$ cat src/rtl/pio_bus_master.sv
// Avalon-MM initiator for fixed-latency PIO slaves: runs one write, read or
// poll-until-match command at a time and returns one response per command.
module pio_bus_master #(
    parameter int ADDR_W       = 2,
    parameter int DATA_W       = 32,
    parameter int READ_LATENCY = 1,
    parameter int MAX_POLLS    = 1000,
    parameter int POLL_GAP     = 4
) (
    input  logic              clk,
    input  logic              reset_n,
    input  logic              cmd_valid,
    output logic              cmd_ready,
    input  logic [1:0]        cmd_op,
    input  logic [ADDR_W-1:0] cmd_address,
    input  logic [DATA_W-1:0] cmd_data,
    input  logic [DATA_W-1:0] cmd_mask,
    output logic              rsp_valid,
    input  logic              rsp_ready,
    output logic [DATA_W-1:0] rsp_data,
    output logic [1:0]        rsp_status,
    output logic [ADDR_W-1:0] m_address,
    output logic              m_chipselect,
    output logic              m_write_n,
    output logic [DATA_W-1:0] m_writedata,
    input  logic [DATA_W-1:0] m_readdata,
    output logic [2:0]        dbg_state
);

    typedef enum logic [2:0] {
        ST_IDLE     = 3'd0,
        ST_WR       = 3'd1,
        ST_RD_ISSUE = 3'd2,
        ST_RD_WAIT  = 3'd3,
        ST_GAP      = 3'd4,
        ST_RESP     = 3'd5
    } state_t;

    localparam logic [1:0] OP_WRITE = 2'b00;
    localparam logic [1:0] OP_READ  = 2'b01;
    localparam logic [1:0] OP_POLL  = 2'b10;

    localparam logic [1:0] RSP_OK      = 2'b00;
    localparam logic [1:0] RSP_TIMEOUT = 2'b01;
    localparam logic [1:0] RSP_ILLEGAL = 2'b10;

    localparam logic [3:0]  LAT_LAST   = 4'(READ_LATENCY - 1);
    localparam logic [7:0]  GAP_LAST   = (POLL_GAP == 0) ? 8'd0 : 8'(POLL_GAP - 1);
    localparam logic [15:0] POLL_LIMIT = 16'(MAX_POLLS);

    state_t             state;
    logic [1:0]         op_q;
    logic [ADDR_W-1:0]  addr_q;
    logic [DATA_W-1:0]  data_q;
    logic [DATA_W-1:0]  mask_q;
    logic [3:0]         lat_cnt;
    logic [7:0]         gap_cnt;
    logic [15:0]        poll_cnt;
    logic [15:0]        poll_cnt_inc;
    logic               poll_match;

    assign poll_cnt_inc = poll_cnt + 16'd1;
    assign poll_match   = ((m_readdata & mask_q) == (data_q & mask_q));
    assign dbg_state    = state;

    // Handshakes: a command transfers on a cycle with cmd_valid && cmd_ready,
    // a response on a cycle with rsp_valid && rsp_ready; rsp_* hold until then.
    always_ff @(posedge clk or negedge reset_n) begin
        if (!reset_n) begin
            state        <= ST_IDLE;
            cmd_ready    <= 1'b0;
            rsp_valid    <= 1'b0;
            rsp_data     <= '0;
            rsp_status   <= RSP_OK;
            m_chipselect <= 1'b0;
            m_write_n    <= 1'b1;
            m_address    <= '0;
            m_writedata  <= '0;
            op_q         <= OP_WRITE;
            addr_q       <= '0;
            data_q       <= '0;
            mask_q       <= '0;
            lat_cnt      <= 4'd0;
            gap_cnt      <= 8'd0;
            poll_cnt     <= 16'd0;
        end else begin
            case (state)
                ST_IDLE: begin
                    if (cmd_valid && cmd_ready) begin
                        cmd_ready <= 1'b0;
                        op_q      <= cmd_op;
                        addr_q    <= cmd_address;
                        data_q    <= cmd_data;
                        mask_q    <= cmd_mask;
                        poll_cnt  <= 16'd0;
                        case (cmd_op)
                            OP_WRITE: begin
                                state        <= ST_WR;
                                m_chipselect <= 1'b1;
                                m_write_n    <= 1'b0;
                                m_address    <= cmd_address;
                                m_writedata  <= cmd_data;
                            end
                            OP_READ, OP_POLL: begin
                                state        <= ST_RD_ISSUE;
                                m_chipselect <= 1'b1;
                                m_write_n    <= 1'b1;
                                m_address    <= cmd_address;
                            end
                            default: begin
                                state      <= ST_RESP;
                                rsp_valid  <= 1'b1;
                                rsp_data   <= '0;
                                rsp_status <= RSP_ILLEGAL;
                            end
                        endcase
                    end else begin
                        cmd_ready <= 1'b1;
                    end
                end

                ST_WR: begin
                    m_chipselect <= 1'b0;
                    m_write_n    <= 1'b1;
                    state        <= ST_RESP;
                    rsp_valid    <= 1'b1;
                    rsp_data     <= '0;
                    rsp_status   <= RSP_OK;
                end

                ST_RD_ISSUE: begin
                    m_chipselect <= 1'b0;
                    lat_cnt      <= LAT_LAST;
                    state        <= ST_RD_WAIT;
                end

                ST_RD_WAIT: begin
                    if (lat_cnt != 4'd0) begin
                        lat_cnt <= lat_cnt - 4'd1;
                    end else if (op_q != OP_POLL) begin
                        state      <= ST_RESP;
                        rsp_valid  <= 1'b1;
                        rsp_data   <= m_readdata;
                        rsp_status <= RSP_OK;
                    end else begin
                        // Poll: count the attempt, then match, give up, or go round again.
                        poll_cnt <= poll_cnt_inc;
                        if (poll_match) begin
                            state      <= ST_RESP;
                            rsp_valid  <= 1'b1;
                            rsp_data   <= m_readdata;
                            rsp_status <= RSP_OK;
                        end else if (poll_cnt_inc == POLL_LIMIT) begin
                            state      <= ST_RESP;
                            rsp_valid  <= 1'b1;
                            rsp_data   <= m_readdata;
                            rsp_status <= RSP_TIMEOUT;
                        end else if (POLL_GAP == 0) begin
                            state        <= ST_RD_ISSUE;
                            m_chipselect <= 1'b1;
                            m_address    <= addr_q;
                        end else begin
                            state   <= ST_GAP;
                            gap_cnt <= GAP_LAST;
                        end
                    end
                end

                ST_GAP: begin
                    if (gap_cnt != 8'd0) begin
                        gap_cnt <= gap_cnt - 8'd1;
                    end else begin
                        state        <= ST_RD_ISSUE;
                        m_chipselect <= 1'b1;
                        m_address    <= addr_q;
                    end
                end

                ST_RESP: begin
                    if (rsp_ready) begin
                        rsp_valid <= 1'b0;
                        cmd_ready <= 1'b1;
                        state     <= ST_IDLE;
                    end
                end

                default: begin
                    state        <= ST_IDLE;
                    cmd_ready    <= 1'b0;
                    rsp_valid    <= 1'b0;
                    m_chipselect <= 1'b0;
                    m_write_n    <= 1'b1;
                end
            endcase
        end
    end

endmodule
$ cat config.mk
export PLATFORM = ihp-sg13g2
export DESIGN_NAME = pio_bus_master
export DESIGN_NICKNAME = d
export VERILOG_FILES = /design/src/rtl/pio_bus_master.sv
export SDC_FILE = /design/constraint.sdc
export NUM_CORES = 1
export LEC_CHECK = 0
export BUFFER_PORTS_ARGS = -buffer_cell sg13g2_buf_2
export CAP_MARGIN = 0
export CORE_MARGIN = 20
export CORE_UTILIZATION = 55
export DETAILED_ROUTE_END_ITERATION = 10
export GPL_ROUTABILITY_DRIVEN = 0
export GPL_TIMING_DRIVEN = 0
export PLACE_DENSITY = 0.82
export SLEW_MARGIN = 25
export SYNTH_ARGS = -nofsm -noshare
export SYNTH_HDL_FRONTEND = slang
export SYNTH_SLANG_ARGS = --single-unit
$ cat constraint.sdc
create_clock -name clk -period 4.46 [get_ports clk]
set_input_delay 0.892 -clock clk [delete_from_list [all_inputs] [get_ports clk]]
set_output_delay 0.892 -clock clk [all_outputs]
set_load 0.01 [all_outputs]
==> results_dict.tcl, run 1 <==
set metrics [dict create \
    end_kind "flop" \
    pre_cts_ws_ns 1.46 \
    yosys-top-cells-area "dfrbpq_1, mux2_1, o21ai_1" \
    post_synth.cell_area_avg_um2 21.1 \
    htreeDepth 5 \
    rows 41 \
    drtIter0Drc 272 \
    post_cts_hold_buffer_count 0 \
    postSynthCellCount 666 \
    routed_via_count 6024 \
    max-clock-path-buffers 3 \
    die_height_um 200 \
    rsz0062_at_grt "no" \
    cap_viol_max_count 0 \
    cp_data_arrival_time_ns 2.86 \
    routed_wl_mm 31.3 \
    worstHoldPathType "reg2reg" \
    detail_route.vias_per_cell 6.26 \
    irDropWorstVdd_uv 6820 \
    hpwl_after_detailed_placement_mm 24.3 \
    netlist.area_leader.share 0.596 \
    final_cell_mix "buf_2, dfrbpq_1, mux2_1" \
    drc 0 \
    port_buffers 178 \
    vias_in_the_first_global_route 6245 \
    finalSetupTns_ns 0 \
    leakage_nw 588 \
    global_route.usage.total 0.105 \
    layout_overhead_on_the_synthesized_area_pct 25.6 \
    tritoncts.num_buffers 49 \
    hold_viol_final 0 \
    critical_path_peak_fanout 8 \
    grt-ovfl-total 0 \
    largest_net_degree_at_the_start_of_global_routing 17 \
    route.antenna.remaining_nets 0 \
    antenna_found_initial 0 \
    p_per_area_nw_per_um2 351 \
    num_tap_cells 0 \
    grt_pass1_wl_mm 46.2 \
    synth-main-ff-cell "dfrbpq_1" \
    layout.cells.most_common "buf_2" \
    final_min_period_over_clock_period 0.590 \
    max_slew_margin 0.833 \
    io_pins 179 \
    cts_setup_buffers 0 \
    layout_cell_share_with_drive_strength_beyond_1 0.271 \
    insertion_delay_ns 0.37 \
    timing.setup.critical_path_class "in2reg" \
    achievable-frequency_mhz 380 \
    transition_time_at_the_pin_with_the_least_slew_margin_ns 0.418 \
    seq_area_frac_synth 0.596 \
    required_ns 4.69 \
    cts_root_buf "buf_8" \
    initial_util 0.569 \
    synth.ff_latch_count 171 \
    violations "max-fanout violations" \
    period_minus_slack_ns 2.63 \
    synthesis.area_um2 14100 \
    drt-wirelength-per-cell_um 32.6 \
    outcome "complete, but fails checks" \
    cts_repair_resize_count 0 \
    ys_warnings 1 \
    core_area_um2 24700 \
    total_nets_after_synthesis 770 \
    drt_first_pass_iters 5 \
    timing_max_transition_violations_final 0 \
    whs_ns 0.280 \
    crit_path_start_kind "primary input" \
    synth_area_leader_cell "dfrbpq_1" \
    layout_setup_ws_ns 1.83 \
    yosysUniqueCellTypes 38 \
    drv_fanout 1 \
    cts_tree "built" \
    clock-sinks 171 \
    finalSetupViolations 0 \
    die_area_um2 40000 \
    cts.reportedPaths.clkPinSlew_ns 0.03 \
    die-width_um 200 \
    worst_clock_skew_ns 0.00568 \
    nets 1057 \
    n_antenna_cell 0 \
]
metrics by stage:
| step | total power [mW] | instances | utilization | area (µm²) |
|---|---|---|---|---|
| after floorplan | 4.00 | 666 | - | 14100 |
| after global placement | 4.54 | 844 | 0.635 | 15700 |
| after detailed placement | 4.63 | 902 | 0.652 | 16100 |
| after CTS | 6.21 | 962 | 0.715 | 17700 |
| after global routing | 6.45 | 962 | 0.715 | 17700 |
| final | 6.20 | 962 | 0.715 | 17700 |
flip-flops by register name, summed over array words and instances, names as in the netlist, 3 cells and up:
name and flops:
data_q 32, dbg_state 3, gap_cnt 8, lat_cnt 4, m_writedata 32, mask_q 32, poll_cnt 16, rsp_data 32
worst max-delay path, stage by stage:
cell and delay, ns:
buf_2 0.07, xor2_1 0.12, a22oi_1 0.22, nand4_1 0.19, nor4_2 0.36, o21ai_1 0.13
buf_2 0.13, buf_8 0.09, buf_1 0.19, buf_4 0.14, buf_1 0.17, o21ai_1 0.15
cell families after synthesis:
logic type / synth area share
multiplexers: 0.138
buffers and inverters: 0.0350
AND/OR/NAND/NOR: 0.109
flip-flops: 0.596
XOR/XNOR: 0.0372
AO/OA/AOI/OAI: 0.0847
synthesized netlist by cell type (all sizes together) (4+ instances only):
master  instances
nand2b          4
mux2          107
a21o            7
nor3           10
dfrbpq        171
nor4            5
and2           10
nor2           26
a22oi          22
a21oi          10
nand3          12
nand2          85
o21ai          82
or2             6
nand4           8
inv            12
nand3b          4
buf            39
xor2           33
power by group:
part | total (mW) | internal [mW] | switching [mW]
sequential | 3.17 | 2.94 | 0.232
clock | 1.57 | 1.07 | 0.497
combinational | 1.47 | 0.708 | 0.760
total | 6.20 | 4.71 | 1.49
final timing paths:
path	cells after the start	slack [ns]	start	endpoint
setup / recovery	12	1.83	m_readdata[26]	rsp_data[8]$_DFFE_PN0P_
setup reg to reg	11	2.23	data_q[26]$_DFFE_PN0P_	rsp_data[8]$_DFFE_PN0P_
hold / removal	2	0.28	rsp_data[7]$_DFFE_PN0P_	rsp_data[7]$_DFFE_PN0P_
min in group asynchronous	2	0.88	reset_n	poll_cnt[9]$_DFFE_PN0P_
max in group asynchronous	5	2.84	reset_n	data_q[14]$_DFFE_PN0P_
hold reg to reg	2	0.28	rsp_data[7]$_DFFE_PN0P_	rsp_data[7]$_DFFE_PN0P_
final cells by class:
type | count | area (µm²)
Sequential cell | 171 | 8380
Inverter | 12 | 72.6
Timing Repair Buffer | 236 | 2040
Multi-Input combinational cell | 444 | 5190
Clock buffer | 49 | 1500
Fill cell | 1049 | 7040
Clock inverter | 11 | 59.9
Buffer | 39 | 419
layer usage:
| layer | share of wire | vias up | routed length (µm) | GRT usage |
|---|---|---|---|---|
| Metal5 | 0.00013 | - | 4 | 0 |
| Metal3 | 0.46 | 166 | 14400 | 0.169 |
| Metal4 | 0.027 | 2 | 843 | 0 |
| Metal1 | - | 3052 | - | - |
| Metal2 | 0.51 | 2804 | 16100 | 0.261 |
No activity file was read; power rests on OpenSTA's default activity.
==> run 2, diff against run 1 <==
Settings changed: CORE_UTILIZATION 55 to 49, PLACE_DENSITY 0.82 to 0.77.
Clock period 4.46 ns to 2.3 ns, I/O delays scaled along.
==> results_dict.tcl, run 2 (synthesized netlist as in run 1, its figures left out) <==
set metrics [dict create \
    outcome "complete, but fails checks" \
    violations "max-fanout violations" \
    die_area_um2 43800 \
    worst-r2r-cell-count 12 \
    drv_fanout 1 \
    route.metal4.wl_um 821 \
    cp_data_arrival_time_ns 2.37 \
    crit_path_start_kind "flop" \
    layout_cell_share_with_drive_strength_beyond_1 0.272 \
    required_ns 2.53 \
    route.antenna.remaining_nets 0 \
    largest_net_degree_at_the_start_of_global_routing 17 \
    max-clock-path-buffers 3 \
    num_tap_cells 0 \
    rsz0062_at_grt "no" \
    drtIter0Drc 254 \
    finalSetupViolations 0 \
    global_route.usage.total 0.0967 \
    detailroute.wirelength.metal3_mm 14.4 \
    finalSetupTns_ns 0 \
    worst_clock_skew_ns 0.00772 \
    cap_viol_max_count 0 \
    routed_via_count 5852 \
    vias_in_the_first_global_route 6373 \
    cts.reportedPaths.clkPinSlew_ns 0.03 \
    irDropWorstVdd_uv 5940 \
    drt-wirelength-per-cell_um 33.1 \
    cellInternalPower_mw 9.14 \
    insertion_delay_ns 0.37 \
    rrSetupSlack_ns 0.16 \
    combPwrFrac 0.237 \
    timing.setup.critical_path_class "reg2reg" \
    timing.rr.start "poll_cnt[6]$_DFFE_PN0P_" \
    die_height_um 209 \
    timing_max_transition_violations_final 0 \
    antenna_found_initial 0 \
    leakage_nw 793 \
    drc 0 \
    detail_route.wirelength.metal2_mm 16.8 \
    htreeDepth 5 \
    hold_viol_final 0 \
    worstHoldPathType "in2reg" \
    clock_power_share 0.252 \
    crit_start "poll_cnt[6]$_DFFE_PN0P_" \
    io_pins 179 \
    end_kind "flop" \
    tritoncts.num_buffers 49 \
    grt_pass1_wl_mm 47.4 \
    cts_tree "built" \
    nets 1061 \
    worst_r2r_endpoint "rsp_data[25]$_DFFE_PN0P_" \
    drt_first_pass_iters 4 \
    final_min_period_over_clock_period 0.931 \
    n_antenna_cell 0 \
    critical_path_peak_fanout 8 \
    period_minus_slack_ns 2.14 \
    core_area_um2 28100 \
    routed_wl_mm 32.0 \
    layout_setup_ws_ns 0.158 \
    grt-ovfl-total 0 \
    power.switching_mw 2.88 \
    detail_route.vias_per_cell 6.06 \
    transition_time_at_the_pin_with_the_least_slew_margin_ns 0.380 \
    worstSetupEndpoint "rsp_data[25]$_DFFE_PN0P_" \
    p_per_area_nw_per_um2 680 \
    hpwl_after_detailed_placement_mm 25.5 \
    achievable-frequency_mhz 467 \
    p_seq_frac 0.512 \
    initial_util 0.500 \
    layout_overhead_on_the_synthesized_area_pct 25.8 \
    max_slew_margin 0.849 \
    clock-sinks 171 \
    layout.cells.most_common "buf_2" \
    cts_root_buf "buf_8" \
    die-width_um 209 \
    pre_cts_ws_ns -0.301 \
    rows 44 \
    p_sw_frac 0.240 \
    port_buffers 178 \
    final_cell_mix "buf_2, dfrbpq_1, mux2_1" \
]
run 2: area by class of cell:
| type | instances | area (µm²) |
|---|---|---|
| clock buffer | 49 | 1500 |
| timing repair buffer | 240 | 2070 |
| sequential | 171 | 8380 |
| fill | 1343 | 10400 |
| clock inverter | 11 | 59.9 |
| multi-input combinational | 444 | 5190 |
| buffer | 39 | 419 |
| inverter | 12 | 72.6 |
run 2: worst min-delay path by stage:
stage                                        start                  endpoint  slack (ns)  cells after the start
after global routing                m_readdata[28]  rsp_data[28]$_DFFE_PN0P_        0.24                      3
after global placement    rsp_data[16]$_DFFE_PN0P_  rsp_data[16]$_DFFE_PN0P_        0.27                      2
after CTS                           m_readdata[28]  rsp_data[28]$_DFFE_PN0P_        0.24                      3
after floorplan             lat_cnt[3]$_DFFE_PN0P_    lat_cnt[3]$_DFFE_PN0P_        0.26                      1
final                               m_readdata[28]  rsp_data[28]$_DFFE_PN0P_        0.28                      3
after detailed placement  rsp_data[23]$_DFFE_PN0P_  rsp_data[23]$_DFFE_PN0P_        0.27                      2
run 2: per-layer routing:
metal   vias to the layer above  part of all wire  GRT usage
Metal1                     3057                 -          -
Metal2                     2713              0.52      0.238
Metal3                       82              0.45      0.157
Metal4                        0             0.026   0.000804
Metal5                        -                 0          0
run 2: timing repair:
item,in CTS,in global routing
gates resized for setup,0,1
setup endpoints to repair,0,24
hold buffers,0,0
setup buffers,0,3
run 2: power groups by stage:
stage	sequential, mW	combinational, mW	clock [mW]
floorplan	6.15	1.61	0
global placement	6.15	2.66	0
detailed placement	6.17	2.85	0
CTS	6.15	2.86	3.05
global route	6.24	3.11	3.18
finish	6.15	2.85	3.03
run 2: metrics by stage:
step	instance area [µm²]	hold slack, ns	cells	util	total power [mW]
4_1_cts	17700	0.237	962	0.628	12.1
2_1_floorplan	14100	0.265	666	-	7.77
3_5_place_dp	16100	0.275	902	0.573	9.02
5_1_grt	17700	0.242	966	0.630	12.5
6_report	17700	0.275	966	0.630	12.0
3_3_place_gp	15700	0.271	844	0.558	8.82
run 2: worst max-delay path, stage by stage, from the launching register on:
cell and delay, ns:
dfrbpq_1 0.21, buf_16 0.09, nand4_1 0.15, nor4_2 0.27
mux2_2 0.19, o21ai_1 0.07, o21ai_1 0.15, buf_2 0.16
buf_8 0.10, buf_2 0.16, buf_4 0.14, buf_1 0.20
o21ai_1 0.12
==> run 3, diff against run 2 <==
Settings changed: CORE_MARGIN 20 to unset.
==> results_dict.tcl, run 3 (synthesized netlist as in run 1, its figures left out) <==
set metrics [dict create \
    routed_wl_mm 31.7 \
    die-width_um 204 \
    required_ns 2.53 \
    core_area_um2 28100 \
    drt-wirelength-per-cell_um 32.8 \
    hold_viol_final 0 \
    violations "max-fanout violations" \
    critical_path_peak_fanout 8 \
    worstHoldPathType "in2reg" \
    whs_ns 0.276 \
    achievable-frequency_mhz 491 \
    critical_path.cell_chain "buf_16, nand4_1, nor4_2, mux2_2, o21ai_1, o21ai_1, buf_2, buf_8, buf_2, buf_4, buf_1, o21ai_1" \
    layout.cell_area.non_filler_um2 17700 \
    num_tap_cells 0 \
    max_slew_margin 0.840 \
    layout_overhead_on_the_synthesized_area_pct 25.9 \
    rsz0062_at_grt "no" \
    crit_path_start_kind "flop" \
    drtIter0Drc 311 \
    finalSetupViolations 0 \
    period_minus_slack_ns 2.04 \
    delay_of_the_slowest_cell_on_the_worst_path_ns 0.25 \
    irDropWorstVdd_uv 8790 \
    layout.cells.most_common "buf_2" \
    vias_in_the_first_global_route 6327 \
    port_buffers 178 \
    worst-path-buf-inv 6 \
    p_per_area_nw_per_um2 680 \
    final_min_period_over_clock_period 0.886 \
    end_kind "flop" \
    route.antenna.remaining_nets 0 \
    cp_slowest_cell "nor4_2" \
    layout_cell_share_with_drive_strength_beyond_1 0.272 \
    detail_route.vias_per_cell 6.19 \
    timing_max_transition_violations_final 0 \
    timing.setup.critical_path_class "reg2reg" \
    hpwl_after_detailed_placement_mm 24.9 \
    grt-ovfl-total 0 \
    tritoncts.num_buffers 49 \
    cts.reportedPaths.clkPinSlew_ns 0.03 \
    cts_root_buf "buf_8" \
    worst_clock_skew_ns 0.00673 \
    post_cts_hold_buffer_count 0 \
    largest_net_degree_at_the_start_of_global_routing 17 \
    clock-sinks 171 \
    drc 0 \
    max-clock-path-buffers 3 \
    drt_first_pass_iters 5 \
    critPathTopFamily "buffers and inverters" \
    outcome "complete, but fails checks" \
    rows 44 \
    initial_util 0.500 \
    nets 1062 \
    cap_viol_max_count 0 \
    io_pins 179 \
    worst_path_most_repeated_cell "o21ai_1" \
    die_height_um 204 \
    global_route.usage.total 0.101 \
    routed_via_count 5982 \
    cp_data_arrival_time_ns 2.26 \
    antenna_found_initial 0 \
    leakage_nw 781 \
    cts_tree "built" \
    n_antenna_cell 0 \
    post_dp_cell_area_um2 16100 \
    grt_pass1_wl_mm 47.1 \
    insertion_delay_ns 0.37 \
    die_area_um2 41800 \
    transition_time_at_the_pin_with_the_least_slew_margin_ns 0.401 \
    htreeDepth 5 \
    final_cell_mix "buf_2, dfrbpq_1, mux2_1" \
    drv_fanout 1 \
]
-- run 3: worst paths after layout --
check,cells after the start,start,slack (ns),endpoint
setup / recovery,12,poll_cnt[6]$_DFFE_PN0P_,0.26,rsp_data[9]$_DFFE_PN0P_
hold / removal,3,m_readdata[10],0.28,rsp_data[10]$_DFFE_PN0P_
setup reg to reg,12,poll_cnt[6]$_DFFE_PN0P_,0.26,rsp_data[9]$_DFFE_PN0P_
hold reg to reg,2,rsp_data[10]$_DFFE_PN0P_,0.28,rsp_data[10]$_DFFE_PN0P_
max in group asynchronous,6,reset_n,0.93,rsp_data[17]$_DFFE_PN0P_
min in group asynchronous,3,reset_n,0.59,rsp_status[1]$_DFFE_PN0P_
-- run 3: stage by stage --
stage / worst slack [ns] / std cells / utilization / total power, mW / setup TNS [ns]
2_1_floorplan: 0.701 / 666 / - / 7.77 / 0
3_3_place_gp: -0.490 / 844 / 0.558 / 8.81 / -74.06
3_5_place_dp: -0.309 / 903 / 0.573 / 8.99 / -6.81
4_1_cts: 0.0470 / 963 / 0.629 / 12.1 / 0
5_1_grt: 0.0701 / 967 / 0.630 / 12.5 / 0
6_report: 0.263 / 967 / 0.630 / 12.0 / 0
-- run 3: report_power, final --
part | total [mW] | switching (mW) | internal [mW]
registers | 6.14 | 0.452 | 5.69
logic | 2.84 | 1.46 | 1.38
clock network | 3.06 | 0.983 | 2.08
-- run 3: metal layers --
metal / GRT usage / wire, µm / up-vias / part of all wire
Metal1: - / - / 3063 / -
Metal4: 0.00458 / 854 / 2 / 0.027
Metal5: 0 / 13 / - / 0.00041
Metal3: 0.164 / 14300 / 115 / 0.45
Metal2: 0.245 / 16500 / 2802 / 0.52
-- run 3: timing repair --
| item | in CTS | in global routing |
|---|---|---|
| setup endpoints to repair | 0 | 24 |
| hold endpoints to repair | 0 | 0 |
| setup buffers | 0 | 3 |
| gates resized for setup | 0 | 1 |
-- run 3: cell type report --
| cell class | instances | area [µm²] |
|---|---|---|
| multi-input cells | 444 | 5190 |
| plain buffers | 39 | 419 |
| flip-flops and latches | 171 | 8380 |
| inverters | 12 | 72.6 |
| clock buffers | 49 | 1500 |
| clock inverters | 11 | 59.9 |
| fillers | 1372 | 10400 |
| repair buffers | 241 | 2080 |
-- run 3: worst min-delay path, delay by kind of cell --
family | cells | cell delay (ns)
buf+inv | 1 | 0.07
compound gates | 1 | 0.05
simple gates | 1 | 0.03
